File: config.mk
export PLATFORM = ihp-sg13g2
export DESIGN_NAME = gmsk_frame_sync_flat
export DESIGN_NICKNAME = d
export VERILOG_FILES = /design/src/rtl/gmsk_frame_sync_if.sv /design/src/rtl/gmsk_frame_sync.sv /design/src/flat_wrapper.sv
export SDC_FILE = /design/constraint.sdc
export NUM_CORES = 1
export LEC_CHECK = 0
export ABC_AREA = 1
export ABC_CLOCK_PERIOD_IN_PS = 1800
export BUFFER_PORTS_ARGS = -buffer_cell sg13g2_buf_2
export CELL_PAD_IN_SITES_DETAIL_PLACEMENT = 1
export CELL_PAD_IN_SITES_GLOBAL_PLACEMENT = 1
export CORE_MARGIN = 20
export CORE_UTILIZATION = 40
export DETAILED_ROUTE_END_ITERATION = 8
export GPL_TIMING_DRIVEN = 1
export HOLD_SLACK_MARGIN = 0.1
export PLACE_DENSITY = 0.82
export SYNTH_ARGS = -nofsm -noshare
export SYNTH_HDL_FRONTEND = slang
export SYNTH_SLANG_ARGS = --single-unit
File: constraint.sdc
create_clock -name clk -period 1.8 [get_ports clk]
set_input_delay 0.18 -clock clk [delete_from_list [all_inputs] [get_ports clk]]
set_output_delay 0.18 -clock clk [all_outputs]
set_load 0.01 [all_outputs]
File: src/rtl/gmsk_frame_sync_if.sv
// rtl/gmsk_frame_sync_if.sv - symbol-in / bit, sync and payload-byte-out bundle for gmsk_frame_sync
interface gmsk_frame_sync_if #(
    parameter int FW = 6
);
    logic                 en;
    logic                 sym_valid;
    logic signed [FW-1:0] freq;
    logic                 bit_valid;
    logic                 bit_out;
    logic                 sync_found;
    logic                 byte_valid;
    logic [7:0]           byte_out;
    logic                 frame_done;
    logic                 crc_ok;
    logic                 in_frame;

    modport master (
        output en, sym_valid, freq,
        input  bit_valid, bit_out, sync_found, byte_valid, byte_out,
        input  frame_done, crc_ok, in_frame
    );

    modport slave (
        input  en, sym_valid, freq,
        output bit_valid, bit_out, sync_found, byte_valid, byte_out,
        output frame_done, crc_ok, in_frame
    );
endinterface

File: src/rtl/gmsk_frame_sync.sv
// rtl/gmsk_frame_sync.sv - GMSK bit slicer, sync-word correlator and payload byte packer (optional CRC-8 via FRAME_CRC_EN)
module gmsk_frame_sync #(
    parameter int                FW            = 6,
    parameter int                THRESH        = 2,
    parameter int                SYNC_LEN      = 16,
    parameter logic [31:0]       SYNC_WORD     = 32'h0000_D391,
    parameter int                MAX_ERR       = 1,
    parameter int                PAYLOAD_BYTES = 8
) (
    input  logic               clk,
    input  logic               rst,
    gmsk_frame_sync_if.slave   bus
);
    typedef enum logic [1:0] {S_IDLE, S_SEARCH, S_PAYLOAD} state_t;

    localparam int                   FILL_W = $clog2(SYNC_LEN + 1);
    localparam logic [FILL_W-1:0]    L_FULL = FILL_W'(SYNC_LEN);
    localparam logic [SYNC_LEN-1:0]  L_SYNC = SYNC_WORD[SYNC_LEN-1:0];
    localparam logic signed [FW-1:0] L_POS  = FW'(THRESH);
    localparam logic signed [FW-1:0] L_NEG  = FW'(-THRESH);
    localparam logic [7:0]           L_LAST = 8'(PAYLOAD_BYTES - 1);

    state_t                r_state;
    logic                  r_prev_bit;
    logic [SYNC_LEN-1:0]   r_shreg;
    logic [FILL_W-1:0]     r_fill;
    logic [2:0]            r_bit_cnt;
    logic [7:0]            r_byte_cnt;
    logic [6:0]            r_byte_sr;
    logic                  r_bit_valid;
    logic                  r_bit_out;
    logic                  r_sync_found;
    logic                  r_byte_valid;
    logic [7:0]            r_byte_out;
    logic                  r_frame_done;
    logic                  r_crc_ok;
    logic                  r_in_frame;

    logic                  w_sym;
    logic                  w_bit;
    logic [SYNC_LEN-1:0]   w_shreg_nxt;
    logic [FILL_W-1:0]     w_fill_nxt;
    logic                  w_match;
    logic [7:0]            w_byte_nxt;
    logic                  w_last_byte;
    logic                  w_crc_ok;

    function automatic int popcnt(input logic [SYNC_LEN-1:0] v);
        int n;
        n = 0;
        for (int i = 0; i < SYNC_LEN; i++) n += int'(v[i]);
        return n;
    endfunction

    // Dead-band inside +/-THRESH repeats the last decision instead of guessing.
    assign w_sym       = bus.en & bus.sym_valid;
    assign w_bit       = (bus.freq > L_POS) ? 1'b1 :
                         (bus.freq < L_NEG) ? 1'b0 : r_prev_bit;
    // Correlation runs on the window that already contains the current bit.
    assign w_shreg_nxt = {r_shreg[SYNC_LEN-2:0], w_bit};
    assign w_fill_nxt  = (r_fill == L_FULL) ? r_fill : r_fill + 1'b1;
    assign w_match     = (w_fill_nxt == L_FULL) && (popcnt(w_shreg_nxt ^ L_SYNC) <= MAX_ERR);
    assign w_byte_nxt  = {r_byte_sr, w_bit};
    assign w_last_byte = (r_bit_cnt == 3'd7) && (r_byte_cnt == L_LAST);

`ifdef FRAME_CRC_EN
    logic [7:0] r_crc;
    logic [7:0] w_crc_nxt;

    // CRC-8 poly 0x07, MSB-first; the transmitted CRC byte drives the remainder to zero.
    assign w_crc_nxt = {r_crc[6:0], 1'b0} ^ ((r_crc[7] ^ w_bit) ? 8'h07 : 8'h00);
    assign w_crc_ok  = (w_crc_nxt == 8'h00);

    // CRC register: cleared on sync, updated on every payload bit.
    always_ff @(posedge clk or posedge rst) begin
        if (rst) begin
            r_crc <= 8'h00;
        end else if (!bus.en) begin
            r_crc <= 8'h00;
        end else if (r_state == S_SEARCH && w_sym && w_match) begin
            r_crc <= 8'h00;
        end else if (r_state == S_PAYLOAD && w_sym) begin
            r_crc <= w_crc_nxt;
        end
    end
`else
    assign w_crc_ok = 1'b1;
`endif

    // Slicer, correlator and payload packer FSM with registered outputs.
    always_ff @(posedge clk or posedge rst) begin
        if (rst) begin
            r_state      <= S_IDLE;
            r_prev_bit   <= 1'b0;
            r_shreg      <= '0;
            r_fill       <= '0;
            r_bit_cnt    <= '0;
            r_byte_cnt   <= '0;
            r_byte_sr    <= '0;
            r_bit_valid  <= 1'b0;
            r_bit_out    <= 1'b0;
            r_sync_found <= 1'b0;
            r_byte_valid <= 1'b0;
            r_byte_out   <= '0;
            r_frame_done <= 1'b0;
            r_crc_ok     <= 1'b0;
            r_in_frame   <= 1'b0;
        end else begin
            r_bit_valid  <= 1'b0;
            r_sync_found <= 1'b0;
            r_byte_valid <= 1'b0;
            r_frame_done <= 1'b0;
            r_crc_ok     <= 1'b0;
            if (!bus.en) begin
                // Abort: drop any partial frame silently, but keep prev_bit for the slicer.
                r_state    <= S_IDLE;
                r_shreg    <= '0;
                r_fill     <= '0;
                r_bit_cnt  <= '0;
                r_byte_cnt <= '0;
                r_byte_sr  <= '0;
                r_in_frame <= 1'b0;
            end else begin
                if (w_sym) begin
                    r_prev_bit  <= w_bit;
                    r_bit_valid <= 1'b1;
                    r_bit_out   <= w_bit;
                end
                case (r_state)
                    S_IDLE, S_SEARCH: begin
                        r_in_frame <= 1'b0;
                        if (r_state == S_IDLE) r_state <= S_SEARCH;
                        if (w_sym) begin
                            r_shreg <= w_shreg_nxt;
                            r_fill  <= w_fill_nxt;
                            if (r_state == S_SEARCH && w_match) begin
                                r_state      <= S_PAYLOAD;
                                r_sync_found <= 1'b1;
                                r_in_frame   <= 1'b1;
                                r_bit_cnt    <= '0;
                                r_byte_cnt   <= '0;
                                r_byte_sr    <= '0;
                            end
                        end
                    end
                    S_PAYLOAD: begin
                        if (w_sym) begin
                            r_byte_sr <= w_byte_nxt[6:0];
                            r_bit_cnt <= r_bit_cnt + 3'd1;
                            if (r_bit_cnt == 3'd7) begin
                                r_byte_valid <= 1'b1;
                                r_byte_out   <= w_byte_nxt;
                                r_byte_cnt   <= r_byte_cnt + 8'd1;
                            end
                            if (w_last_byte) begin
                                // Clearing the window keeps payload bits from faking a sync.
                                r_frame_done <= 1'b1;
                                r_crc_ok     <= w_crc_ok;
                                r_state      <= S_SEARCH;
                                r_shreg      <= '0;
                                r_fill       <= '0;
                                r_byte_cnt   <= '0;
                            end
                        end
                    end
                    default: r_state <= S_IDLE;
                endcase
            end
        end
    end

    assign bus.bit_valid  = r_bit_valid;
    assign bus.bit_out    = r_bit_out;
    assign bus.sync_found = r_sync_found;
    assign bus.byte_valid = r_byte_valid;
    assign bus.byte_out   = r_byte_out;
    assign bus.frame_done = r_frame_done;
    assign bus.crc_ok     = r_crc_ok;
    assign bus.in_frame   = r_in_frame;
endmodule

File: src/flat_wrapper.sv
// flat-port wrapper written by rule: the top's interface ports become plain ports
module gmsk_frame_sync_flat 
#(
    parameter int                FW            = 6,
    parameter int                THRESH        = 2,
    parameter int                SYNC_LEN      = 16,
    parameter logic [31:0]       SYNC_WORD     = 32'h0000_D391,
    parameter int                MAX_ERR       = 1,
    parameter int                PAYLOAD_BYTES = 8
)
  (clk, rst, bus_en, bus_sym_valid, bus_freq, bus_bit_valid, bus_bit_out, bus_sync_found, bus_byte_valid, bus_byte_out, bus_frame_done, bus_crc_ok, bus_in_frame);
  gmsk_frame_sync_if #(.FW(FW)) bus_i ();
  input  logic clk;
  input  logic rst;
  input wire logic [$bits(bus_i.en)-1:0] bus_en;
  input wire logic [$bits(bus_i.sym_valid)-1:0] bus_sym_valid;
  input wire logic [$bits(bus_i.freq)-1:0] bus_freq;
  output wire logic [$bits(bus_i.bit_valid)-1:0] bus_bit_valid;
  output wire logic [$bits(bus_i.bit_out)-1:0] bus_bit_out;
  output wire logic [$bits(bus_i.sync_found)-1:0] bus_sync_found;
  output wire logic [$bits(bus_i.byte_valid)-1:0] bus_byte_valid;
  output wire logic [$bits(bus_i.byte_out)-1:0] bus_byte_out;
  output wire logic [$bits(bus_i.frame_done)-1:0] bus_frame_done;
  output wire logic [$bits(bus_i.crc_ok)-1:0] bus_crc_ok;
  output wire logic [$bits(bus_i.in_frame)-1:0] bus_in_frame;
  assign bus_i.en = bus_en;
  assign bus_i.sym_valid = bus_sym_valid;
  assign bus_i.freq = bus_freq;
  assign bus_bit_valid = bus_i.bit_valid;
  assign bus_bit_out = bus_i.bit_out;
  assign bus_sync_found = bus_i.sync_found;
  assign bus_byte_valid = bus_i.byte_valid;
  assign bus_byte_out = bus_i.byte_out;
  assign bus_frame_done = bus_i.frame_done;
  assign bus_crc_ok = bus_i.crc_ok;
  assign bus_in_frame = bus_i.in_frame;
  gmsk_frame_sync #(.FW(FW), .THRESH(THRESH), .SYNC_LEN(SYNC_LEN), .SYNC_WORD(SYNC_WORD), .MAX_ERR(MAX_ERR), .PAYLOAD_BYTES(PAYLOAD_BYTES)) u_core (.clk(clk), .rst(rst), .bus(bus_i));
endmodule
==> results.md, run 1 <==
* Synthesis-stage register bit count at 54
* Netlist Area Pre-Place at around 5000 um2
* First-pass GRT wire length at 15000 um
* Number of CTS-inserted buffers at 9
* DRC viols at 0
* Estimated wirelength of the detail-placed design at 7210 um
* Termination of the worst setup path: u_core.r_fill[0]
* Total number of tap cells at 0
* YS warnings at 1
* Routed vias at 2294
* Count of TritonRoute iterations in the first routing pass at 4
* Most common cell after layout, fill and taps aside: nand2_1
* Initial Util at 0.425
* Via density per instance at 5.88
* Number of nets at the end of the flow at 400
* Data arrival time of the critical path at roughly 1.7 ns
* Total number of H-tree levels at 3
* Sequence of cells on the critical path: inv_1 > nor3_1 > inv_1 > nor3_1 > nor2_1 > nor2_1 > buf_1 > buf_1 > nand3_1 > o21ai_1
* FP Rows at 28
* Endpoint of the most critical register-to-register path: u_core.r_fill[0]
* CP startpoint: u_core.r_bit_cnt[0]
* Leakage power figure at 373 nW
* Data required time at the worst endpoint at 1.91 ns
* WL/cell at ~24 um
* Class of the tightest hold or removal check: in -> reg
* Relative slew slack at 0.911
* Crit-path leading delay family: simple AND/OR/NAND/NOR gates
* Antenna-violating nets left at 0
* Core footprint at 11800 um2
* Stages on the worst setup path at 10
* DIE HEIGHT at 152 um
* Full die area at ~23000 um2
* Fraction of layout instances using a drive strength above 1 at 0.156
* Count of final max-slew check failures at 0
* Max frequency at 615 MHz
* Reg2Reg Launch Point: u_core.r_bit_cnt[0]
* Worst Setup Slack, final at 0.175 ns
* Number of cells traversed by the worst register-to-register path at 10
* Maximum Capacitance Violations at 0
* Die width at roughly 150 um
* Synthesized area per cell at 15.2 um2
* Detailed-route wire length at 9230 um
* Clock Tree Root: buf_4
* Global-route usage over all layers at 0.0551
* Clock Sinks at 54
* Part of the Yosys area used for sequential elements at 0.526
* Largest fanout on the critical path at 8
* Crit path time final at 1.62 ns
* Ratio of final minimum period to clock period at 0.903
* Hold Fails Final Rpt at 0
* Classification of the worst setup path: reg -> reg
* Count of buffers from port buffering at 24
* Most Crowded Layer GR: Metal2
* Status: complete, no violations
* Register-to-register setup slack at 0.18 ns
* Top library cells by usage in the layout, fill and taps aside: nand2_1 (71), dfrbpq_1 (50), inv_1 (41)
* Pin slew with the least headroom to its limit at approximately 0.22 ns
* Syn nets at 342
* Fraction of Metal3 tracks used by global routing at 0.0869
* Gr ovfl total at 0
* Number of max-fanout violations in the final report at 0
* Count of endpoints failing setup in the final report at 0
* Largest net degree at the start of global routing at 9
* Metal4 usage in global routing at 0
* Final estimated routing congestion in global placement at 0.528
* Worst vdd ir at just under 4000 uV
* Number of antenna violations at the first check in global routing at 0
* Placed insts at 377
* Signed area change from the synthesized netlist to the final layout at 10.7%
* Number of placed I/O pins at 25
* CP Launch Type: flip-flop
* Buffer and inverter count on the worst path at 4
* Count of antenna diodes in the layout at 0
* Number of DRC violations after detailed-routing iteration 0 at ~120
* Overall power after layout at 0.00223 W
* Biggest cell delay along the critical path at between 0.2 and 0.25 ns
* CTS tree: built
* Reg clk slew, reported paths at 0.05 ns
* Critical Path Slowest Stage Cell: dfrbpq_1
* Number of global-route vias before repair at around 2500
* Post-synth cell types at 27
* Top FF cell, synth: dfrbpq_1
* Endpoint class of the critical path: flip-flop
* Instance count of the mapped netlist at 332
* Metal2 demand-to-capacity share in global routing at 0.140
* Max Clock Skew at between 0.005 and 0.006 ns
* Pre-CTS setup slack at 0.0931 ns
* Clock Tree Buf Depth at 2
* Post-layout instance count excluding filler cells at 390
* Skew-Pair Late Insertion Delay at about 0.24 ns
* P per Cell Area at 401 nW/um2
[per-layer routing]
metal | vias to the layer above | routed length [um]
Metal3 | 28 | 3870
Metal1 | 1233 | -
Metal5 | - | 0
Metal2 | 1033 | 5300
Metal4 | 0 | 54
[what timing repair did]
action | in CTS | in global routing
setup buffers | 0 | 2
hold buffers | 0 | 0
endpoints found under the setup margin | 0 | 16
resized for setup | 0 | 8
[power breakdown]
part | switching, W | total [W] | internal (W)
sequential | 0.0000126 | 0.00165 | 0.00164
combinational | 0.0000852 | 0.000134 | 0.0000483
clock | 0.000258 | 0.000446 | 0.000188
[cell families after synthesis]
logic type      count (synthesis)  share of synthesized area
xor+xnor                        9                     0.0260
simple gates                  174                      0.290
compound gates                 38                     0.0714
buf+inv                        50                     0.0613
flops                          54                      0.526
mux                             7                     0.0252
[Yosys cell counts, drive strengths merged (2+ instances only)]
cell / count / area [um2]
nor2: 28 / 207
mux2: 7 / 127
a21o: 2 / 25.4
buf: 10 / 88.9
nor2b: 5 / 52.6
nand2: 84 / 657
dfrbpq: 54 / 2650
inv: 40 / 220
nor3: 12 / 116
nand2b: 2 / 23.6
a21oi: 8 / 78.0
nand3b: 4 / 50.8
xnor2: 8 / 116
nand3: 38 / 345
o21ai: 27 / 245
[worst min-delay path by stage]
stage / start / to / cells past startpoint
after detailed placement: u_core.r_byte_sr[6] / u_core.r_byte_sr[6] / 2
final: bus_sym_valid / u_core.bus.frame_done / 3
after global routing: bus_sym_valid / u_core.bus.frame_done / 3
after CTS: bus_sym_valid / u_core.bus.frame_done / 3
after global placement: u_core.r_byte_sr[6] / u_core.r_byte_sr[6] / 2
after floorplan: u_core.r_byte_sr[6] / u_core.r_byte_sr[6] / 2
[worst register-to-register path, stage by stage (launching register included)]
cell and delay [ns]:
dfrbpq_1 0.22, inv_1 0.08, nor3_1 0.16, inv_1 0.14
nor3_1 0.18, nor2_1 0.09, nor2_1 0.10, buf_1 0.18
buf_1 0.19, nand3_1 0.10, o21ai_1 0.06
[sequential cells by signal (all words and copies together), names as in the netlist]
signal                 cells
u_core.bus.byte_valid      1
u_core.r_state             2
u_core.bus.bit_valid       1
u_core.r_bit_cnt           3
u_core.r_shreg            15
u_core.r_fill              5
u_core.bus.in_frame        1
u_core.r_byte_cnt          8
u_core.bus.sync_found      1
u_core.bus.byte_out        8
u_core.bus.frame_done      1
u_core.r_prev_bit          1
u_core.r_byte_sr           7
[through the flow]
stage	area [um2]	hold slack (ns)	utilization	TNS (ns)
floorplan	5030	0.265	-	0
global route	5570	0.153	0.471	-0.115
finish	5570	0.160	0.471	0
detailed placement	5390	0.284	0.455	0
CTS	5530	0.150	0.467	0
global placement	5390	0.277	0.455	0
[final cells by class]
| cell class | count | area, um2 |
|---|---|---|
| fillers | 840 | 6270 |
| flip-flops and latches | 54 | 2650 |
| multi-input cells | 228 | 2080 |
| repair buffers | 57 | 474 |
| inverters | 40 | 220 |
| clock buffers | 9 | 131 |
| clock inverters | 2 | 10.9 |
Power figures use the tool's default switching activity.
==> inputs of run 2 (changes only) <==
Settings changed: CORE_ASPECT_RATIO set to 1.25.
==> run 2 against run 1 <==
Compared with the run above:
- flip-flop and latch count unchanged
- critical path depth increased by 5
- fmax increased by 0.31%
- largest power group unchanged
==> results.md, run 2 (synthesis gave the netlist of run 1 again) <==
* CP Launch Type: flip-flop
* Data arrival time of the critical path at around 1.7 ns
* CTS tree: built
* Data required time at the worst endpoint at 1.92 ns
* Endpoint class of the critical path: flip-flop
* Gr ovfl total at 0
* Placed insts at 371
* Most common cell after layout, fill and taps aside: nand2_1
* Overall power after layout at 0.00222 W
* Number of nets at the end of the flow at 394
* Clock Tree Buf Depth at 2
* Via density per instance at 5.92
* Die width at 140 um
* Hold Fails Final Rpt at 0
* Clock Sinks at 54
* Count of buffers from port buffering at 24
* Worst vdd ir at 3570 uV
* Count of endpoints failing setup in the final report at 0
* Number of antenna violations at the first check in global routing at 0
* Post-layout instance count excluding filler cells at 384
* Total number of tap cells at 0
* Logic gate share of total power at 0.060
* First-pass GRT wire length at 15100 um
* Number of global-route vias before repair at roughly 2400
* Largest fanout on the critical path at 7
* Fraction of layout instances using a drive strength above 1 at 0.169
* Count of TritonRoute iterations in the first routing pass at 4
* Core utilization of the finished layout at 0.459
* DRC viols at 0
* P_sw at 0.000345 W
* Leakage power figure at 391 nW
* Max frequency at 617 MHz
* Largest net degree at the start of global routing at 9
* Routed vias at 2274
* Full die area at 23200 um2
* Count of final max-slew check failures at 0
* Biggest cell delay along the critical path at 0.22 ns
* Number of DRC violations after detailed-routing iteration 0 at 105
* Number of placed I/O pins at 25
* Pin slew with the least headroom to its limit at 0.307 ns
* Max Clock Skew at 0.00561 ns
* Classification of the worst setup path: reg -> reg
* Top library cells by usage in the layout, fill and taps aside: nand2_1 (70), dfrbpq_1 (47), inv_1 (41)
* P per Cell Area at around 400 nW/um2
* Relative slew slack at 0.877
* Pre-CTS setup slack at 0.0806 ns
* Share of power burned in registers at 0.744
* Maximum Capacitance Violations at 0
* Largest register by flop count: u_core.r_shreg
* Final estimated routing congestion in global placement at 0.466
* Skew-Pair Late Insertion Delay at 0.23 ns
* Estimated wirelength of the detail-placed design at 7500 um
* Sequence of cells on the critical path: xnor2_1 > xnor2_1 > nor2_1 > nor3_2 > nor2b_1 > nand2_1 > nor2b_2 > nand2_2 > a21oi_2 > nand2_2 > nand2_2 > nand2b_2 > buf_4 > nand2_1 > nand2_1
* Unrepaired setup endpoints after global routing: yes
* Number of flip-flops in the largest register at 15
* Total number of H-tree levels at 3
* Reg clk slew, reported paths at 0.05 ns
* Worst Setup Slack, final at 0.180 ns
* Post-CTS Hold Fix Bufs at 0
* Number of max-fanout violations in the final report at 0
* Power Internal at 0.00188 W
* Most Crowded Layer GR: Metal2
* Detailed-route wire length at 9430 um
* Global-route usage over all layers at 0.0584
* Antenna-violating nets left at 0
* DIE HEIGHT at ~170 um
* FP Rows at 32
* Initial Util at 0.417
* Core footprint at 12100 um2
* Switching part of the total at 0.155
* Number of CTS-inserted buffers at 9
* Metal4 usage in global routing at 0.000827
* Count of antenna diodes in the layout at 0
* WL/cell at approximately 25 um
* Class of the tightest hold or removal check: in -> reg
* Clock power frac at 0.196
* Ratio of final minimum period to clock period at 0.900
* Status: complete, no violations
* Clock Tree Root: buf_4
* Signed area change from the synthesized netlist to the final layout at 10.3%
* Critical Path Slowest Stage Cell: dfrbpq_2
* Crit path time final at 1.62 ns
* Fraction of Metal3 tracks used by global routing at 0.0755
* Metal2 demand-to-capacity share in global routing at 0.171
[run 2: final cells by class]
| type | count | area [um2] |
|---|---|---|
| inverters | 40 | 220 |
| clock buffers | 9 | 131 |
| fillers | 869 | 6530 |
| multi-input cells | 228 | 2080 |
| repair buffers | 51 | 445 |
| flip-flops and latches | 54 | 2660 |
| clock inverters | 2 | 10.9 |
[run 2: routing by layer]
metal | routed length [um] | part of all wire
Metal5 | 3 | 0.00032
Metal3 | 3360 | 0.36
Metal2 | 5950 | 0.63
Metal4 | 108 | 0.011
[run 2: timing repair]
action,CTS,global route
gates resized for setup,0,14
setup buffers,0,2
setup endpoints to repair,0,35
[run 2: power groups by stage]
| stage | clock network (W) | logic (W) | registers [W] |
|---|---|---|---|
| 3_5_place_dp | 0 | 0.000129 | 0.00167 |
| 4_1_cts | 0.000450 | 0.000130 | 0.00165 |
| 2_1_floorplan | 0 | 0.0000858 | 0.00167 |
| 3_3_place_gp | 0 | 0.000124 | 0.00167 |
| 6_report | 0.000435 | 0.000134 | 0.00165 |
| 5_1_grt | 0.000488 | 0.000148 | 0.00165 |
[run 2: final timing paths]
path,startpoint,endpoint,slack (ns),depth (start not counted)
setup reg to reg,u_core.r_shreg[9],u_core.r_byte_sr[1],0.18,15
setup / recovery,u_core.r_shreg[9],u_core.r_byte_sr[1],0.18,15
min in group asynchronous,rst,u_core.bus.byte_out[1],0.22,2
max in group asynchronous,rst,u_core.r_shreg[13],1.03,4
hold reg to reg,u_core.r_byte_sr[6],u_core.r_byte_sr[6],0.30,2
hold / removal,bus_en,u_core.bus.sync_found,0.17,3
[run 2: critical path: cells and delay by family (launching register included)]
kind            cells  cell delay [ns]
buf+inv             1             0.12
simple gates       11             0.77
xor+xnor            2             0.32
compound gates      1             0.08
flops               1             0.22
[run 2: per-stage QoR]
step | hold WS (ns) | setup TNS (ns) | area, um2
2_1_floorplan | 0.265 | 0 | 5030
3_3_place_gp | 0.277 | 0 | 5350
3_5_place_dp | 0.288 | 0 | 5350
4_1_cts | 0.157 | 0 | 5490
5_1_grt | 0.165 | -0.00303 | 5550
6_report | 0.169 | 0 | 5550
==> inputs of run 3 (changes only) <==
Settings changed: ABC_CLOCK_PERIOD_IN_PS 1800 to 1400, PLACE_DENSITY 0.82 to 0.85.
Clock period 1.8 ns to 1.4 ns, I/O delays scaled along.
==> run 3 against run 2 <==
Compared with the run above:
- the flow now finishes with violations (setup timing)
- via count grew 11%
- first-iteration DRC count shrank 16%
- clock-buffer cell count is the same
- cell area grew 11%
- global-route usage grew 0.47 points
- register-to-register slack lost 0.48 ns
- power grew 32%
- fmax shrank 4.5%
- clock power grew 33%
- routed wire length grew 17%
==> results.md, run 3 (synthesis gave the netlist of run 1 again) <==
* Status: complete, but fails checks
* Violations in the final reports: setup timing
* Worst vdd ir at 6640 uV
* Maximum Capacitance Violations at 0
* Data arrival time of the critical path at 1.83 ns
* Routed vias at about 2500
* Clock Tree Root: buf_4
* Endpoint of the worst hold-timing path: u_core.bus.bit_valid
* Total routed wire length on the Metal2 layer at 6990 um
* Relative slew slack at 0.893
* Reg2Reg Launch Point: u_core.r_prev_bit
* Largest fanout on the critical path at 8
* Count of final max-slew check failures at 0
* Ratio of final minimum period to clock period at 1.21
* Hold Fails Final Rpt at 0
* Data required time at the worst endpoint at 1.54 ns
* Overall power after layout at a little under 0.003 W
* Estimated wirelength of the detail-placed design at ~7700 um
* Number of cells traversed by the worst register-to-register path at 15
* Critical Path Slowest Stage Cell: dfrbpq_2
* Gr ovfl total at 0
* Pin slew with the least headroom to its limit at 0.270 ns
* Worst Setup Slack, final at -0.296 ns
* Fill cell total of the finished layout at 871
* Count of buffers from port buffering at 24
* Clock Sinks at 54
* Register area at 2650 um2
* CTS tree: built
* Max Clock Skew at 0.00696 ns
* Pre-CTS setup slack at -0.221 ns
* Crit path time final at approximately 1.7 ns
* Number of nets at the end of the flow at roughly 440
* Signed area change from the synthesized netlist to the final layout at 22.0%
* Endpoint of the most critical register-to-register path: u_core.r_byte_cnt[3]
* Multi-input logic area at ~2200 um2
* Max frequency at 590 MHz
* Reg clk slew, reported paths at 0.05 ns
* Total Negative Setup Slacks at -5.47 ns
* Count of endpoints failing setup in the final report at 22
* First-pass GRT wire length at 16400 um
* Biggest cell delay along the critical path at ~0.2 ns
* Number of flip-flops in the largest register at 15
* Number of global-route vias before repair at about 2600
* WL/cell at 25.8 um
* Global-route usage over all layers at 0.0631
* Class of the tightest hold or removal check: in -> reg
* Endpoint class of the critical path: flip-flop
* Total number of tap cells at 0
* Unrepaired setup endpoints after global routing: yes
* Most common cell after layout, fill and taps aside: buf_1
* Routed length on Metal3 at between 3000 and 4000 um
* Instance count along the most critical hold path at 3
* Final estimated routing congestion in global placement at 0.468
* P per Cell Area at 478 nW/um2
* Number of max-fanout violations in the final report at 0
* DRC viols at 0
* Number of CTS-inserted buffers at 9
* Number of antenna violations at the first check in global routing at 0
* Core footprint at 12100 um2
* Number of DRC violations after detailed-routing iteration 0 at 88
* Largest register by flop count: u_core.r_shreg
* Die width at 140 um
* Antenna-violating nets left at 0
* DIE HEIGHT at around 170 um
* Via density per instance at a little under 6
* Post-CTS Hold Fix Bufs at 0
* Top library cells by usage in the layout, fill and taps aside: buf_1 (59), dfrbpq_1 (49), nand2_1 (44)
* Number of placed I/O pins at 25
* Clock Tree Buf Depth at 2
* Full die area at 23200 um2
* Skew-Pair Late Insertion Delay at 0.25 ns
* Total number of H-tree levels at 3
* Core utilization of the finished layout at 0.508
* FP Rows at 32
* Sequence of cells on the critical path: nor2_2 > nand3_1 > nand3_1 > nand2_1 > nand2_2 > nand3_1 > nand3_1 > nand3_1 > nand2_2 > nand2_2 > nand2_2 > nand3_1 > buf_8 > nand2_2 > nand2_2
* Register-to-register setup slack at -0.30 ns
* Leakage power figure at 352 nW
* Fraction of layout instances using a drive strength above 1 at 0.254
* Initial Util at 0.417
* Startpoint of the lowest-slack hold path: bus_en
* Metal4 wire length at roughly 330 um
* CP Launch Type: flip-flop
* Largest net degree at the start of global routing at 9
* Detailed-route wire length at 11100 um
* Classification of the worst setup path: reg -> reg
* Count of antenna diodes in the layout at 0
* Count of TritonRoute iterations in the first routing pass at 4
[run 3: changes by cell type in the layout (fill, tap and decap cells not counted), moves of 3 or more]
cell,delta
buf_1,+35
buf_2,+3
buf_8,+8
nand2_1,-26
nand2_2,+26
nor2_1,-4
nor2_2,+4
nor3_1,-3
nor3_2,+3
[run 3: metal layers]
layer | up-vias | global-route usage | share of wire
Metal1 | 1303 | - | -
Metal2 | 1178 | 0.193 | 0.63
Metal3 | 47 | 0.0761 | 0.34
Metal4 | 0 | 0 | 0.030
Metal5 | - | 0 | 0
[run 3: power by group]
part | switching [W] | internal [W]
combinational | 0.000132 | 0.0000983
clock | 0.000338 | 0.000242
sequential | 0.0000145 | 0.00211
total | 0.000485 | 0.00245
[run 3: layout make-up]
class,instances,area share
clock inverters,2,0.00177
multi-input cells,228,0.362
inverters,40,0.0364
flip-flops and latches,54,0.432
repair buffers,96,0.147
clock buffers,9,0.0213
[run 3: how the worst max path moves through the flow]
stage,startpoint,endpoint,cells past startpoint
finish,u_core.r_prev_bit,u_core.r_byte_cnt[3],15
global route,u_core.r_prev_bit,u_core.r_byte_cnt[3],15
CTS,u_core.r_prev_bit,u_core.r_byte_cnt[3],16
detailed placement,u_core.r_fill[1],u_core.r_byte_cnt[3],16
global placement,u_core.r_shreg[14],u_core.r_byte_cnt[6],17
floorplan,u_core.r_fill[0],u_core.r_byte_cnt[5],16
[run 3: repair_timing]
action	4_1_cts	5_1_grt
setup endpoints to repair	22	42
setup buffers	4	7
pin swaps	3	10
gates resized for setup	7	39
[run 3: through the flow]
step                hold WS, ns  instances  area [um2]
detailed placement        0.283        409        5750
finish                    0.139        429        6140
CTS                       0.118        424        5940
global placement          0.274        409        5750
floorplan                 0.245        332        5030
global route              0.128        429        6140
[run 3: worst max-delay path, delay by kind of cell (launching register included)]
family                 cells  cell delay (ns)
AND/OR/NAND/NOR           14             1.27
buffers and inverters      1             0.13
flip-flops                 1             0.20
